<file path="src/rtl/chroma_pkg.sv">
// Shared types, BT.601 integer coefficients and the output clamp for the
// YUV444 -> XRGB32 conversion stage.
package chroma_pkg;

    // Studio swing: Y spans 16..235, 8-bit fixed-point coefficients.
    localparam logic signed [19:0] K_Y_STUDIO  = 20'sd298;
    localparam logic signed [19:0] K_RV_STUDIO = 20'sd409;
    localparam logic signed [19:0] K_GU_STUDIO = 20'sd100;
    localparam logic signed [19:0] K_GV_STUDIO = 20'sd208;
    localparam logic signed [19:0] K_BU_STUDIO = 20'sd516;
    localparam logic signed [9:0]  Y_OFS_STUDIO = 10'sd16;

    // Full swing: no luma offset.
    localparam logic signed [19:0] K_Y_FULL  = 20'sd256;
    localparam logic signed [19:0] K_RV_FULL = 20'sd359;
    localparam logic signed [19:0] K_GU_FULL = 20'sd88;
    localparam logic signed [19:0] K_GV_FULL = 20'sd183;
    localparam logic signed [19:0] K_BU_FULL = 20'sd454;
    localparam logic signed [9:0]  Y_OFS_FULL = 10'sd0;

    localparam logic signed [9:0]  C_OFS = 10'sd128;
    localparam logic signed [19:0] ROUND = 20'sd128;

    localparam int unsigned PX_W     = 32;
    localparam int unsigned PX0_BASE = 0;
    localparam int unsigned PX1_BASE = 32;

    // Packed MSB-first, so v lands in bits [7:0] and pad in [31:24].
    typedef struct packed {
        logic [7:0] pad;
        logic [7:0] y;
        logic [7:0] u;
        logic [7:0] v;
    } yuv_px_t;

    // Packed MSB-first, so b lands in bits [7:0] and a in [31:24].
    typedef struct packed {
        logic [7:0] a;
        logic [7:0] r;
        logic [7:0] g;
        logic [7:0] b;
    } rgb_px_t;

    function automatic logic [7:0] clamp_u8(input logic signed [19:0] x);
        logic signed [11:0] s;
        s = 12'(x >>> 8);
        if (s < 12'sd0)
            return 8'h00;
        else if (s > 12'sd255)
            return 8'hff;
        else
            return s[7:0];
    endfunction

endpackage

</file>
<file path="src/rtl/nasti_stream_channel.sv">
// Valid/ready stream channel carrying data, byte keep and end-of-packet marker.
interface nasti_stream_channel #(
    parameter int unsigned N_PORT     = 1,
    parameter int unsigned DATA_WIDTH = 64
);
    logic                                  t_valid;
    logic                                  t_ready;
    logic [DATA_WIDTH-1:0]                 t_data;
    logic [N_PORT-1:0][DATA_WIDTH/8-1:0]   t_keep;
    logic                                  t_last;

    modport master (output t_valid, output t_data, output t_keep, output t_last,
                    input  t_ready);
    modport slave  (input  t_valid, input  t_data, input  t_keep, input  t_last,
                    output t_ready);
endinterface

</file>
<file path="src/rtl/yuv_to_rgb_px.sv">
// Three-stage single-pixel YUV -> RGB datapath: offsets, products, shift/clamp.
module yuv_to_rgb_px
    import chroma_pkg::*;
#(
    parameter bit         FULL_RANGE = 1'b0,
    parameter logic [7:0] ALPHA      = 8'h00
) (
    input  logic    clk,
    input  logic    rst,
    input  logic    ce,
    input  logic    live,
    input  yuv_px_t px,
    output rgb_px_t rgb
);
    localparam logic signed [19:0] KY  = FULL_RANGE ? K_Y_FULL  : K_Y_STUDIO;
    localparam logic signed [19:0] KRV = FULL_RANGE ? K_RV_FULL : K_RV_STUDIO;
    localparam logic signed [19:0] KGU = FULL_RANGE ? K_GU_FULL : K_GU_STUDIO;
    localparam logic signed [19:0] KGV = FULL_RANGE ? K_GV_FULL : K_GV_STUDIO;
    localparam logic signed [19:0] KBU = FULL_RANGE ? K_BU_FULL : K_BU_STUDIO;
    localparam logic signed [9:0]  YO  = FULL_RANGE ? Y_OFS_FULL : Y_OFS_STUDIO;

    logic signed [9:0]  c, d, e;
    logic signed [19:0] c20, d20, e20;
    logic signed [19:0] r_acc, g_acc, b_acc;
    logic               unused_pad;

    assign c20 = 20'(c);
    assign d20 = 20'(d);
    assign e20 = 20'(e);
    assign unused_pad = ^px.pad;

    always_ff @(posedge clk or negedge rst) begin
        if (!rst) begin
            c     <= '0;
            d     <= '0;
            e     <= '0;
            r_acc <= '0;
            g_acc <= '0;
            b_acc <= '0;
            rgb   <= '0;
        end else if (ce) begin
            c     <= $signed({2'b00, px.y}) - YO;
            d     <= $signed({2'b00, px.u}) - C_OFS;
            e     <= $signed({2'b00, px.v}) - C_OFS;
            r_acc <= KY * c20 + KRV * e20 + ROUND;
            g_acc <= KY * c20 - KGU * d20 - KGV * e20 + ROUND;
            b_acc <= KY * c20 + KBU * d20 + ROUND;
            // Dead pixels leave every byte, alpha included, at zero.
            rgb   <= live ? {ALPHA, clamp_u8(r_acc), clamp_u8(g_acc), clamp_u8(b_acc)} : '0;
        end
    end
endmodule

</file>
<file path="src/rtl/yuv444_to_rgb32.sv">
// Two-pixel-per-beat YUV444 -> XRGB32 stream converter with a 3-stage pipeline
// and a single global advance enable driven by the output handshake.
module yuv444_to_rgb32
    import chroma_pkg::*;
#(
    parameter bit         FULL_RANGE = 1'b0,
    parameter logic [7:0] ALPHA      = 8'h00
) (
    input  logic                      clk,
    input  logic                      rst,
    nasti_stream_channel.slave        src,
    nasti_stream_channel.master       dst
);
    logic       ce;
    logic       accept;
    logic       run;
    logic [1:0] valid_q;
    logic [1:0] last_q;
    logic [1:0] live_in, live_s1, live_s2;
    rgb_px_t    px_out [2];

    assign ce         = !dst.t_valid || dst.t_ready;
    assign src.t_ready = run && ce;
    assign accept     = src.t_valid && src.t_ready;
    assign dst.t_data = {px_out[1], px_out[0]};

    // Holds t_ready low through reset without a combinational path from rst.
    always_ff @(posedge clk or negedge rst) begin
        if (!rst)
            run <= 1'b0;
        else
            run <= 1'b1;
    end

    for (genvar n = 0; n < 2; n++) begin : g_px
        localparam int unsigned BASE = (n == 0) ? PX0_BASE : PX1_BASE;

        assign live_in[n] = (src.t_keep[0][4*n +: 4] == 4'hf);

        yuv_to_rgb_px #(
            .FULL_RANGE (FULL_RANGE),
            .ALPHA      (ALPHA)
        ) u_px (
            .clk  (clk),
            .rst  (rst),
            .ce   (ce),
            .live (live_s2[n]),
            .px   (src.t_data[BASE +: PX_W]),
            .rgb  (px_out[n])
        );
    end

    always_ff @(posedge clk or negedge rst) begin
        if (!rst) begin
            valid_q     <= '0;
            last_q      <= '0;
            live_s1     <= '0;
            live_s2     <= '0;
            dst.t_valid <= 1'b0;
            dst.t_last  <= 1'b0;
            dst.t_keep  <= '0;
        end else if (ce) begin
            valid_q       <= {valid_q[0], accept};
            last_q        <= {last_q[0], accept && src.t_last};
            live_s1       <= live_in;
            live_s2       <= live_s1;
            dst.t_valid   <= valid_q[1];
            dst.t_last    <= last_q[1];
            dst.t_keep[0] <= {{4{live_s2[1]}}, {4{live_s2[0]}}};
        end
    end
endmodule

</file>
<file path="src/flat_wrapper.sv">
// flat-port wrapper written by rule: the top's interface ports become plain ports
module yuv444_to_rgb32_flat import chroma_pkg::*;
#(
    parameter bit         FULL_RANGE = 1'b0,
    parameter logic [7:0] ALPHA      = 8'h00
)
  (clk, rst, src_t_valid, src_t_data, src_t_keep, src_t_last, src_t_ready, dst_t_valid, dst_t_data, dst_t_keep, dst_t_last, dst_t_ready);
  nasti_stream_channel #(.N_PORT(1), .DATA_WIDTH(64)) src_i ();
  nasti_stream_channel #(.N_PORT(1), .DATA_WIDTH(64)) dst_i ();
  input  logic clk;
  input  logic rst;
  input wire logic [$bits(src_i.t_valid)-1:0] src_t_valid;
  input wire logic [$bits(src_i.t_data)-1:0] src_t_data;
  input wire logic [$bits(src_i.t_keep)-1:0] src_t_keep;
  input wire logic [$bits(src_i.t_last)-1:0] src_t_last;
  output wire logic [$bits(src_i.t_ready)-1:0] src_t_ready;
  output wire logic [$bits(dst_i.t_valid)-1:0] dst_t_valid;
  output wire logic [$bits(dst_i.t_data)-1:0] dst_t_data;
  output wire logic [$bits(dst_i.t_keep)-1:0] dst_t_keep;
  output wire logic [$bits(dst_i.t_last)-1:0] dst_t_last;
  input wire logic [$bits(dst_i.t_ready)-1:0] dst_t_ready;
  assign src_i.t_valid = src_t_valid;
  assign src_i.t_data = src_t_data;
  assign src_i.t_keep = src_t_keep;
  assign src_i.t_last = src_t_last;
  assign src_t_ready = src_i.t_ready;
  assign dst_t_valid = dst_i.t_valid;
  assign dst_t_data = dst_i.t_data;
  assign dst_t_keep = dst_i.t_keep;
  assign dst_t_last = dst_i.t_last;
  assign dst_i.t_ready = dst_t_ready;
  yuv444_to_rgb32 #(.FULL_RANGE(FULL_RANGE), .ALPHA(ALPHA)) u_core (.clk(clk), .rst(rst), .src(src_i), .dst(dst_i));
endmodule
</file>
<file path="config.mk">
export PLATFORM = ihp-sg13g2
export DESIGN_NAME = yuv444_to_rgb32_flat
export DESIGN_NICKNAME = d
export VERILOG_FILES = /design/src/rtl/chroma_pkg.sv /design/src/rtl/nasti_stream_channel.sv /design/src/rtl/yuv_to_rgb_px.sv /design/src/rtl/yuv444_to_rgb32.sv /design/src/flat_wrapper.sv
export SDC_FILE = /design/constraint.sdc
export NUM_CORES = 1
export LEC_CHECK = 0
export BUFFER_PORTS_ARGS = -buffer_cell sg13g2_buf_2
export CORE_MARGIN = 30
export CORE_UTILIZATION = 30
export DETAILED_ROUTE_END_ITERATION = 6
export PLACE_DENSITY_LB_ADDON = 0.1
export REMOVE_ABC_BUFFERS = 1
export SETUP_SLACK_MARGIN = 0.4
export SLEW_MARGIN = 0
export SYNTH_ARGS = -nofsm -noshare
export SYNTH_HDL_FRONTEND = slang
export SYNTH_SLANG_ARGS = --single-unit
</file>
<file path="constraint.sdc">
create_clock -name clk -period 3.1 [get_ports clk]
set_clock_uncertainty 0.2 [all_clocks]
set_input_delay 0.31 -clock clk [delete_from_list [all_inputs] [get_ports clk]]
set_output_delay 0.31 -clock clk [all_outputs]
set_load 0.05 [all_outputs]
</file>
Word-level counts from Yosys, hierarchy flattened
Cells that the tools add are included.
{ "classes": {"addsub": 20, "reduce_logical": 5, "n_mux": 14, "order_cmp": 12, "multipliers": 10, "n_eq_ne": 2} }
{ "ops": {"columns": ["op", "count"], "rows": [
  ["20-bit by 9-bit adder with 20-bit output (second input constant)", 6],
  ["8-bit two-way mux", 12],
  ["12-bit by 9-bit greater-than comparator with 1-bit output (second input constant)", 6],
  ["12-bit by 1-bit less-than comparator with 1-bit output (second input constant)", 6],
  ["9-bit by 9-bit multiplier with 18-bit output (first input constant)", 4],
  ["24-bit two-way mux", 2],
  ["19-bit by 19-bit adder with 20-bit output", 2],
  ["19-bit by 20-bit adder with 20-bit output", 2],
  ["19-bit by 17-bit subtractor with 20-bit output", 2],
  ["20-bit by 18-bit subtractor with 20-bit output", 2],
  ["10-bit by 9-bit multiplier with 19-bit output (first input constant)", 2],
  ["8-bit by 8-bit subtractor with 9-bit output (second input constant)", 4],
  ["6-bit by 9-bit multiplier with 15-bit output (first input constant)", 2],
  ["5-bit by 9-bit multiplier with 14-bit output (first input constant)", 2],
  ["8-bit by 5-bit subtractor with 9-bit output (second input constant)", 2],
  ["4-bit equality test (second input constant)", 2],
  ["1-bit logical AND", 3],
  ["1-bit logical NOT", 1],
  ["1-bit logical OR", 1]
]} }
{ "totals": {"reg_bits": 254, "wordCells": 91, "input_bits": 77} }

Depth between registers and ports, before layout
Gate-level depths: netlist (run 1).
{ "depth": {"word_depth": 5, "depth_mapped": 29} }

Modules after synthesis
Synthesis (run 1) repeated with hierarchy kept, for this count alone.
{ "unflattened": {"hier_cells": 3327, "hier_area_um2": 39758.0} }
{ "modules_own_cells": {"columns": ["mod", "cells_per_inst", "seq_area_each_um2", "n_inst", "area_per_inst_um2"], "rows": [
  ["yuv_to_rgb_px", 1644, 3919.1, 2, 19378.2],
  ["yuv444_to_rgb32", 39, 636.9, 1, 1001.5]
]} }

Least setup slack after synthesis (run 1)
Ideal clock, no wire load.
{ "synth_timing": {"path_kind": "register to register", "startpoint": "reg u_core.g_px[1].u_px.c[3]", "endpoint": "reg u_core.g_px[1].u_px.b_acc[16]", "setup_time_ns": 0.127, "synth_period_minus_slack_ns": 3.307, "slack_ns": -0.207, "stages_incl_launch_ff": 29, "arrival_time_ns": 2.980, "cell_sequence": "dfrbpq_1 > buf_8 > xor2_1 > xnor2_1 > buf_4 > o21ai_1 > buf_1 > a21o_1 > buf_2 > buf_8 > nand4_1 > buf_4 > nand3_1 > buf_4 > or3_1 > a221oi_1 > buf_2 > and2_1 > buf_2 > buf_8 > o21ai_1 > a221oi_1 > nor4_2 > buf_4 > o21ai_1 > a221oi_1 > a221oi_1 > xnor2_1 > o21ai_1"} }
{ "synth_via": {"elab_chain_len": 3} }
{ "synth_rtl": {"columns": ["element", "line_no", "rtl"], "rows": [
  ["from (decl)", "yuv_to_rgb_px.sv:22", "logic signed [9:0] c, d, e;"],
  ["from (signal assigned)", "yuv_to_rgb_px.sv:42", "c <= $signed({2'b00, px.y}) - YO;"],
  ["9-bit by 9-bit multiplier with 18-bit output", "yuv_to_rgb_px.sv:47", "b_acc <= KY * c20 + KBU * d20 + ROUND;"],
  ["19-bit by 20-bit adder with 20-bit output", "yuv_to_rgb_px.sv:47", null],
  ["20-bit by 9-bit adder with 20-bit output", "yuv_to_rgb_px.sv:47", null],
  ["to (signal assigned)", "yuv_to_rgb_px.sv:47", null],
  ["to (decl)", "yuv_to_rgb_px.sv:24", "logic signed [19:0] r_acc, g_acc, b_acc;"]
]} }
Every way passes these cells.
A chain may end at the register's enable or synchronous reset.

Worst setup path after layout (run 1)
{ "layout_timing": {"startpoint": "reg u_core.g_px[1].u_px.c[5]", "endpoint": "reg u_core.g_px[1].u_px.g_acc[18]"} }
{ "layout_via": {"elab_chain_len": 4} }
{ "layout_rtl": {"columns": ["element", "line_no", "rtl"], "rows": [
  ["9-bit by 9-bit multiplier with 18-bit output", "yuv_to_rgb_px.sv:46", "g_acc <= KY * c20 - KGU * d20 - KGV * e20 + ROUND;"],
  ["19-bit by 17-bit subtractor with 20-bit output", "yuv_to_rgb_px.sv:46", null],
  ["20-bit by 18-bit subtractor with 20-bit output", "yuv_to_rgb_px.sv:46", null],
  ["20-bit by 9-bit adder with 20-bit output", "yuv_to_rgb_px.sv:46", null],
  ["to (signal assigned)", "yuv_to_rgb_px.sv:46", null],
  ["to (decl)", "yuv_to_rgb_px.sv:24", null]
]} }
Every way passes these cells.

==> results by group, run 1 <==
Outcome
  – Status: finished with violations
  – Failing checks: fanout limit, setup timing

Setup path
  – Largest stage delay on the critical path: 220 ps
  – Startpoint Class: register
  – Crit path top cell by count: buf_1
  – Worst setup path class: register to register
  – CP max stage cell: a221oi_1
  – Req. time, crit path: 3100 ps
  – Worst Path Arrival: 3580 ps
  – Worst Setup End Kind: register
  – Crit Path Max Fanout: 3
  – Reg2Reg Depth: 29

Run
  – MaxCap Viol Count: 0

Timing
  – Fin worst setup slack: -471 ps
  – Hold Vio Cnt, Final: 0
  – # setup viols final: 36
  – Rel. slew slack: 78.0%
  – RSZ-0062 raised after global routing: true
  – F_max: 0.280 GHz
  – Tcrit/Tclk final: 115%
  – Minimum clock period: 3570 ps
  – Final slew viol count: 0
  – Final hold slack: 64.4 ps
  – Max-fanout violation count: 1
  – Slew @ Worst Pin: 551 ps

Logic synthesis
  – Number of synthesized register bits: 173
  – Syn Inst Count: 3466
  – Syn. warnings: 1
  – Post-Syn Area: 40600 um2
  – Syn Area/Cell: 11.7 um2
  – Register area share after synthesis: 20.9%
  – Synth Flop Type: dfrbpq_1
  – Synth cell types: 38

Clock tree
  – Max clock buf depth: 3
  – CTS root buffer: buf_16
  – CTS HTree Levels: 5
  – Clock slew seen by the registers of the worst setup and hold paths: 20 ps
  – Total CTS buffers: 49
  – CTS sink count: 173
  – CTS tree: done
  – Worst-Skew Late Latency: 330 ps

Finish
  – Most common cell after layout, fill and taps aside: buf_1
  – Diodes inserted: 0
  – Commonest non-fill, non-tap cells in the layout: buf_1 (1084), o21ai_1 (468), buf_2 (374), nand2_1 (364), xnor2_1 (304)
  – Layout cell share with drive strength beyond 1: 14.8%
  – Final nets: 4794
  – Synthesis-to-layout area growth: 34.1%

Floorplan
  – Core Rows: 97
  – Initial Utilization: 30.1%
  – Tapcells: 0
  – Die H: 428 um
  – Top-Level Pins: 152
  – Die X: 428 um
  – Die area: 183000 um2
  – Core ar.: 135000 um2

GRT
  – Initial antenna violation count: 1
  – Gr usage total: 8.40%
  – First-pass GRT wire length: 185000 um
  – Pin count of the biggest net entering global routing: 17
  – GRT overflow: 0
  – Number of global-route vias before repair: 27800

Placed design
  – GPL Wtd Cong: 0.510
  – Buffers on Ports: 119
  – HPWL after detailed placement: 99100 um
  – DP Worst Slack: -555 ps

Routing
  – Post-route ant nets: 0
  – WL final: 121000 um
  – Via count: 27700
  – DR iter-0 viols: 1342
  – WL/cell: 25.6 um
  – Post-route DRC: 0
  – Vias per cell: 5.85
  – Drt first pass iters: 5

Worst hold path
  – HP Class: input pin to register
  – Hold path cells: 4
==> final timing paths <==
| kind | start | to | slack, ps |
|---|---|---|---|
| min reg2reg | u_core.g_px[1].u_px.rgb[18]$_DFFE_PN0P_ | u_core.g_px[1].u_px.rgb[18]$_DFFE_PN0P_ | 80 |
| min | src_t_data[22] | u_core.g_px[0].u_px.c[8]$_DFFE_PN0P_ | 60 |
| max in group asynchronous | rst | u_core.g_px[1].u_px.e[2]$_DFFE_PN0P_ | 1840 |
| min in group asynchronous | rst | u_core.g_px[0].u_px.r_acc[16]$_DFFE_PN0P_ | 130 |
| max | u_core.g_px[1].u_px.c[5]$_DFFE_PN0P_ | u_core.g_px[1].u_px.g_acc[18]$_DFFE_PN0P_ | -470 |
| max reg2reg | u_core.g_px[1].u_px.c[5]$_DFFE_PN0P_ | u_core.g_px[1].u_px.g_acc[18]$_DFFE_PN0P_ | -470 |
==> critical path: cells and delay by family, from the launching register on <==
kind                      cells  cell delay (ps)
and+or+nand+nor               6              520
muxes                         1              160
AOI/OAI and AO/OA             5              790
xor gates and xnor gates      2              220
DFF                           1              190
buffers and inverters        15             1400
==> cell type report <==
class / count / area, um2
Inverter: 97 / 541
Fill cell: 8995 / 80200
Clock inverter: 13 / 70.8
Timing Repair Buffer: 1605 / 14200
Tie cell: 17 / 123
Sequential cell: 173 / 8500
Clock buffer: 49 / 2220
Multi-Input combinational cell: 2774 / 28700
==> what timing repair did <==
action / 4_1_cts / 5_1_grt
pin swaps: 190 / 204
resized for setup: 161 / 178
setup buffers: 160 / 77
endpoints found under the hold margin: 50 / 1
hold buffers: 52 / 1
setup endpoints to repair: 52 / 57
==> sequential cells by signal, summed over array words and instances (netlist names) <==
name,flops
u_core.dst.t_keep,2
u_core.g_px.u_px.d,16
u_core.g_px.u_px.b_acc,22
u_core.dst.t_valid,1
u_core.g_px.u_px.g_acc,20
u_core.g_px.u_px.e,16
u_core.g_px.u_px.r_acc,20
u_core.g_px.u_px.rgb,48
u_core.run,1
u_core.live_s1,2
u_core.valid_q,2
u_core.last_q,2
u_core.g_px.u_px.c,18
u_core.dst.t_last,1
u_core.live_s2,2
==> through the flow <==
| stage | utilization, % | std cells | cell area [um2] | TNS (ps) |
|---|---|---|---|---|
| after floorplan | - | 3061 | 37200 | -198900 |
| after global placement | 35.5 | 4376 | 47800 | -10260 |
| after detailed placement | 35.5 | 4376 | 47800 | -12470 |
| after CTS | 39.3 | 4650 | 52900 | -8000 |
| after global routing | 40.4 | 4728 | 54400 | -18770 |
| final | 40.4 | 4728 | 54400 | -9910 |
==> routing by layer <==
layer / GRT usage [%] / vias up / routed length [um]
Metal1: - / 14500 / -
Metal4: 0.169 / 20 / 3930
Metal3: 15.2 / 649 / 59400
Metal2: 18.4 / 12600 / 57700
Metal5: 0 / - / 174
==> synthesized netlist by cell type (72+ instances only) <==
cell	count	area, um2
xor2_1	75	1090
nand3_1	110	998
inv_1	96	523
a21oi_1	272	2470
a221oi_1	88	1280
xnor2_1	304	4410
and2_1	72	653
dfrbpq_1	173	8480
nand2b_1	74	671
nor2_1	314	2280
o21ai_1	468	4250
a21o_1	73	927
a22oi_1	101	1100
nor3_1	87	789
nand2_1	389	2820
buf_1	323	2340
==> cells by family after synthesis <==
family                    Yosys count  share of synthesized area [%]
and+or+nand+nor                  1333                           28.2
other                               2                         0.0358
AOI/OAI and AO/OA                1006                           24.8
xor gates and xnor gates          379                           13.6
buffers and inverters             517                           9.94
muxes                              56                           2.51
DFF                               173                           20.9
Power of run 1 is not shown: default switching activity piles up to over one toggle a cycle in this logic, so the estimate is an artifact.
==> run 2, diff against run 1 <==
--- a/config.mk
+++ b/config.mk
@@ -10,6 +10,7 @@
 export CORE_UTILIZATION = 30
 export DETAILED_ROUTE_END_ITERATION = 6
 export PLACE_DENSITY_LB_ADDON = 0.1
+export RECOVER_POWER = 25
 export REMOVE_ABC_BUFFERS = 1
 export SETUP_SLACK_MARGIN = 0.4
 export SLEW_MARGIN = 0
==> run 2 against run 1 <==
Net effect:
- the flow still finishes with violations (fanout limit, setup timing)
- hold slack gained 1.8 ps
- setup slack gained 6.3 ps
- via count grew 0.15%
- non-clock buffer count is the same
- sequential share of layout area is essentially flat
- count of clock-buffer cells in the layout is the same
==> results by group, run 2 (synthesis results as in run 1) <==
Outcome
  – Status: finished with violations
  – Failing checks: fanout limit, setup timing

Timing
  – Minimum clock period: 3560 ps (-6.33 ps)
  – Final slew viol count: 0 (unchanged)
  – # setup viols final: 36 (unchanged)
  – Fin worst setup slack: -465 ps (+6.33 ps)
  – Final hold slack: 66.2 ps (+1.81 ps)
  – Tcrit/Tclk final: 115% (-0.20 points)
  – F_max: 0.281 GHz (+0.18%)
  – Slew @ Worst Pin: 555 ps (+3.83 ps)
  – RSZ-0062 raised after global routing: true
  – Max-fanout violation count: 1 (unchanged)
  – Rel. slew slack: 77.9% (-0.15 points)
  – Hold Vio Cnt, Final: 0 (unchanged)

Placed design
  – DP Worst Slack: -555 ps (unchanged)
  – GPL Wtd Cong: 0.510 (unchanged)
  – Buffers on Ports: 119 (unchanged)
  – HPWL after detailed placement: 99100 um (unchanged)
  – Post-place instance area: 47800 um2 (unchanged)
  – Dpl cells: 4376 (unchanged)

Setup path
  – Req. time, crit path: 3110 ps (about the same)
  – Startpoint Class: register
  – Worst setup path class: register to register
  – CP max stage cell: a221oi_1
  – Crit path top cell by count: buf_1
  – Largest stage delay on the critical path: 240 ps (+20 ps)
  – Crit Path Max Fanout: 7 (+4)
  – Worst Path Arrival: 3570 ps (about the same)
  – Worst Setup End Kind: register

Floorplan
  – Die X: 428 um (unchanged)
  – Core ar.: 135000 um2 (unchanged)
  – Die area: 183000 um2 (unchanged)
  – Core Rows: 97 (unchanged)
  – Initial Utilization: 30.1% (unchanged)
  – Tapcells: 0 (unchanged)
  – Die H: 428 um (unchanged)
  – Top-Level Pins: 152 (unchanged)

GRT
  – Pin count of the biggest net entering global routing: 17 (unchanged)
  – Gr usage total: 8.40% (unchanged)
  – Initial antenna violation count: 1 (unchanged)
  – First-pass GRT wire length: 185000 um (unchanged)
  – Number of global-route vias before repair: 27800 (unchanged)
  – GRT overflow: 0 (unchanged)

Clock tree
  – CTS sink count: 173 (unchanged)
  – CTS HTree Levels: 5 (unchanged)
  – Clock slew seen by the registers of the worst setup and hold paths: 20 ps (about the same)
  – CTS tree: done
  – Worst-Skew Late Latency: 340 ps (about the same)
  – Total CTS buffers: 49 (unchanged)
  – Max clock buf depth: 3 (unchanged)
  – CTS root buffer: buf_16

Finish
  – Largest Register: u_core.g_px.u_px.rgb
  – Cell area after layout: 54400 um2 (about the same)
  – Layout cell share with drive strength beyond 1: 14.7% (-0.11 points)
  – Commonest non-fill, non-tap cells in the layout: buf_1 (1089), o21ai_1 (468), buf_2 (370), nand2_1 (364), xnor2_1 (304)
  – Post-Layout Cell Count: 4728 (unchanged)
  – Largest registers: u_core.g_px.u_px.rgb (48), u_core.g_px.u_px.b_acc (22)
  – Synthesis-to-layout area growth: 34.1% (about the same)
  – Final nets: 4794 (unchanged)
  – Diodes inserted: 0 (unchanged)
  – Number of flip-flops in the largest register: 48 (unchanged)
  – Most common cell after layout, fill and taps aside: buf_1

Routing
  – DR iter-0 viols: 1372 (+2.2%)
  – Drt first pass iters: 5 (unchanged)
  – Post-route DRC: 0 (unchanged)
  – Vias per cell: 5.86 (+0.15%)
  – WL/cell: 25.6 um (about the same)
  – WL final: 121000 um (about the same)
  – Via count: 27700 (+0.15%)
  – Post-route ant nets: 0 (unchanged)

Worst hold path
  – HP Class: input pin to register

Run
  – MaxCap Viol Count: 0 (unchanged)
[run 2: changes by cell type in the layout (fill, tap and decap cells not counted)]
cell,delta
buf_1,+5
buf_4,-1
buf_2,-4
[run 2: final timing paths]
kind | from | endpoint | slack (ps) | depth (start not counted)
worst min register to register | u_core.g_px[1].u_px.rgb[18]$_DFFE_PN0P_ | u_core.g_px[1].u_px.rgb[18]$_DFFE_PN0P_ | 80 | 2
worst max-delay path | u_core.g_px[1].u_px.c[5]$_DFFE_PN0P_ | u_core.g_px[1].u_px.g_acc[18]$_DFFE_PN0P_ | -460 | 29
worst min-delay path | src_t_data[22] | u_core.g_px[0].u_px.c[8]$_DFFE_PN0P_ | 70 | 4
min in group asynchronous | rst | u_core.g_px[0].u_px.r_acc[16]$_DFFE_PN0P_ | 250 | 1
max in group asynchronous | rst | u_core.g_px[1].u_px.e[2]$_DFFE_PN0P_ | 1450 | 4
worst max register to register | u_core.g_px[1].u_px.c[5]$_DFFE_PN0P_ | u_core.g_px[1].u_px.g_acc[18]$_DFFE_PN0P_ | -460 | 29
[run 2: timing repair]
item	CTS	global route
hold buffers	52	1
pin swaps	190	204
cloned	0	0
gates resized for setup	161	178
endpoints found under the hold margin	50	1
setup buffers	160	77
endpoints found under the setup margin	52	57
[run 2: layout make-up]
| class | count | area [um2] |
|---|---|---|
| fillers | 8995 | 80300 |
| multi-input cells | 2774 | 28700 |
| clock inverters | 13 | 70.8 |
| flip-flops and latches | 173 | 8500 |
| repair buffers | 1605 | 14200 |
| tie cells | 17 | 123 |
| clock buffers | 49 | 2220 |
| inverters | 97 | 541 |
[run 2: critical path: cells and delay by family, from the launching register on]
kind            cells  cell delay (ps)
compound gates      6              870
xor+xnor            2              250
buf+inv            15             1360
flops               1              190
mux                 1              160
simple gates        5              440
[run 2: stage by stage]
step | TNS (ps) | utilization [%]
floorplan | -198900 | -
global placement | -10260 | 35.5
detailed placement | -12470 | 35.5
CTS | -8000 | 39.3
global route | -18770 | 40.4
finish | -10050 | 40.4
[run 2: layer usage]
layer | vias to the layer above | wire length (um) | GRT usage [%]
Metal1 | 14500 | - | -
Metal2 | 12600 | 57800 | 18.4
Metal3 | 619 | 59600 | 15.2
Metal4 | 11 | 3700 | 0.169
Metal5 | - | 142 | 0
Power of run 2 is left out for the same reason.
==> run 3, diff against run 2 <==
==> constraint.sdc (replaced) <==
create_clock -name clk -period 4.24 [get_ports clk]
set_clock_uncertainty 0.2 [all_clocks]
set_input_delay 0.424 -clock clk [delete_from_list [all_inputs] [get_ports clk]]
set_output_delay 0.424 -clock clk [all_outputs]
set_load 0.05 [all_outputs]
==> run 3 against run 2 <==
Net effect:
- the run ends with fanout limit unresolved
- maximum frequency down 3.8%
- die area unchanged
- setup slack better by 1000 ps
- design area down 17%
- first-iteration DRC count down 24%
- highest routed layer unchanged
- critical endpoint is now u_core.g_px[0].u_px.b_acc[17]$_DFFE_PN0P_
- utilization down 6.8 points
==> results by group, run 3 (synthesis results as in run 1) <==
Outcome
  – Status: finished with violations
  – Failing checks: fanout limit

Run
  – MaxCap Viol Count: 0 (unchanged)

GRT
  – Gr usage total: 7.77% (-0.63 points)
  – GRT overflow: 0 (unchanged)
  – Number of global-route vias before repair: 24400 (-12%)
  – First-pass GRT wire length: 168000 um (-8.8%)
  – Pin count of the biggest net entering global routing: 17 (unchanged)
  – Initial antenna violation count: 0 (-1)

Floorplan
  – Die X: 428 um (unchanged)
  – Die area: 183000 um2 (unchanged)
  – Die H: 428 um (unchanged)
  – Initial Utilization: 30.1% (unchanged)
  – Core ar.: 135000 um2 (unchanged)
  – Top-Level Pins: 152 (unchanged)
  – Core Rows: 97 (unchanged)
  – Tapcells: 0 (unchanged)

Placed design
  – HPWL after detailed placement: 91100 um (-8.1%)
  – GPL Wtd Cong: 0.511 (+0.18%)
  – Post-place instance area: 40900 um2 (-15%)
  – Buffers on Ports: 119 (unchanged)

Setup path
  – Worst Setup End Kind: register
  – Largest stage delay on the critical path: 250 ps (about the same)
  – Worst Path Arrival: 3710 ps (+140 ps)
  – Crit-path cells: buf_1, buf_1, and2_1, xnor2_1, xnor2_1, buf_1, xor2_1, xnor2_1, buf_2, buf_1, buf_1, and3_1, nand4_1, and3_1, o21ai_1, a22oi_1, nand2_1, a22oi_1, buf_2, nor2_1, nand3_1, o21ai_1, xnor2_1, a21oi_1
  – CP max stage cell: dfrbpq_1
  – Worst R2R Setup Slack: 530 ps (+1000 ps)
  – Crit path top cell by count: buf_1
  – CP startpoint: u_core.g_px[0].u_px.c[5]$_DFFE_PN0P_
  – Crit Path Max Fanout: 8 (+1)
  – Worst setup path class: register to register
  – Reg2Reg Depth: 24 (-17%)
  – Req. time, crit path: 4240 ps (+1130 ps)
  – Critical R2R Launch: u_core.g_px[0].u_px.c[5]$_DFFE_PN0P_
  – Reg-to-Reg End: u_core.g_px[0].u_px.b_acc[17]$_DFFE_PN0P_
  – Startpoint Class: register

Routing
  – Post-route DRC: 0 (unchanged)
  – Metal4 Wirelength: 2690 um (-27%)
  – Wire length on Metal3: 57300 um (-3.7%)
  – WL/cell: 29.6 um (+15%)
  – DR iter-0 viols: 1044 (-24%)
  – Drt first pass iters: 5 (unchanged)
  – WL final: 112000 um (-7.8%)
  – Vias per cell: 6.45 (+10%)
  – Via count: 24400 (-12%)
  – Metal2 Wirelength: 51700 um (-11%)
  – Post-route ant nets: 0 (unchanged)

Finish
  – Layout cell share with drive strength beyond 1: 8.84% (-5.9 points)
  – Largest Register: u_core.g_px.u_px.rgb
  – Diodes inserted: 0 (unchanged)
  – Cell area after layout: 45200 um2 (-17%)
  – Most common cell after layout, fill and taps aside: o21ai_1
  – Largest registers: u_core.g_px.u_px.rgb (48), u_core.g_px.u_px.b_acc (22)
  – Layout filler cell count: 9227 (+2.6%)
  – Final nets: 3843 (-20%)
  – Final core occ: 33.6% (-6.8 points)
  – Synthesis-to-layout area growth: 11.5%
  – Area of the multi-input gates: 28200 um2 (-1.8%)
  – Reg area: 8490 um2 (-0.11%)
  – Number of flip-flops in the largest register: 48 (unchanged)
  – Commonest non-fill, non-tap cells in the layout: o21ai_1 (468), buf_1 (414), nand2_1 (381), nor2_1 (310), xnor2_1 (304)

Timing
  – Hold Vio Cnt, Final: 0 (unchanged)
  – Final slew viol count: 0 (unchanged)
  – RSZ-0062 raised after global routing: true
  – Minimum clock period: 3710 ps (+140 ps)
  – Slew @ Worst Pin: 624 ps (+69.5 ps)
  – Tcrit/Tclk final: 87.4% (-28 points)
  – F_max: 0.270 GHz (-3.8%)
  – Max-fanout violation count: 1 (unchanged)
  – Rel. slew slack: 75.1% (-2.8 points)
  – TNS Setup: 0 ps (+10050 ps)
  – # setup viols final: 0 (-100%)

Clock tree
  – Clock slew seen by the registers of the worst setup and hold paths: 30 ps (about the same)
  – Total CTS buffers: 49 (unchanged)
  – CTS HTree Levels: 5 (unchanged)
  – CTS root buffer: buf_16
  – Max clock buf depth: 3 (unchanged)
  – CTS sink count: 173 (unchanged)
  – CTS tree: done
  – Worst-Skew Late Latency: 350 ps (about the same)

Worst hold path
  – HP Class: register to register
  – Worst Hold Path EP: u_core.g_px[1].u_px.rgb[22]$_DFFE_PN0P_
  – Hold path cells: 2 (-2)
  – Hold_sp: u_core.g_px[1].u_px.rgb[22]$_DFFE_PN0P_
run 3: changes by cell type in the layout (fill, tap and decap cells not counted), moves of 19 or more:
| cell | delta |
|---|---|
| dlygate4sd3_1 | -23 |
| buf_1 | -675 |
| a21oi_1 | +28 |
| buf_2 | -179 |
| a21oi_2 | -28 |
| nor3_1 | +19 |
| nor3_2 | -19 |
| buf_8 | -53 |
run 3: worst max-delay path by stage:
| stage | depth (start not counted) | to |
|---|---|---|
| after floorplan | 2 | src_t_ready |
| after global placement | 18 | u_core.g_px[1].u_px.b_acc[17]$_DFFE_PN0P_ |
| after detailed placement | 18 | u_core.g_px[1].u_px.b_acc[17]$_DFFE_PN0P_ |
| after CTS | 20 | u_core.g_px[1].u_px.r_acc[16]$_DFFE_PN0P_ |
| after global routing | 21 | u_core.g_px[1].u_px.b_acc[16]$_DFFE_PN0P_ |
| final | 24 | u_core.g_px[0].u_px.b_acc[17]$_DFFE_PN0P_ |
run 3: per-stage QoR:
step | setup slack, ps | instances | hold WS (ps)
6_report | 535 | 3777 | 75.8
5_1_grt | 342 | 3777 | 64.8
4_1_cts | 403 | 3654 | 0.0177
3_5_place_dp | 50.2 | 3537 | 74.9
3_3_place_gp | 93.7 | 3537 | 69.6
2_1_floorplan | -1640 | 3061 | 60.6
run 3: cell type report:
type	count	share of cell area, %
clock inverters	13	0.156
multi-input cells	2774	62.4
tie cells	17	0.273
inverters	97	1.18
clock buffers	49	4.91
flip-flops and latches	173	18.8
repair buffers	654	12.3
run 3: layer usage:
metal   vias up  part of all wire [%]  track usage (%)
Metal1    12500                     -                -
Metal2    11400                    46             16.6
Metal3      481                    51             14.5
Metal4        7                   2.4            0.107
Metal5        -                 0.058                0
run 3: critical path, delay by kind of cell (launching register included):
kind / cells / cell delay (ps)
flops: 1 / 250
compound gates: 5 / 660
simple gates: 7 / 960
buf+inv: 7 / 890
xor+xnor: 5 / 650
run 3: what timing repair did:
action,in CTS,in global routing
setup endpoints to repair,22,25
pin swaps,29,82
setup buffers,45,103
hold buffers,10,20
cloned,0,0
endpoints found under the hold margin,10,18
resized for setup,8,75
Power of run 3 is left out for the same reason.
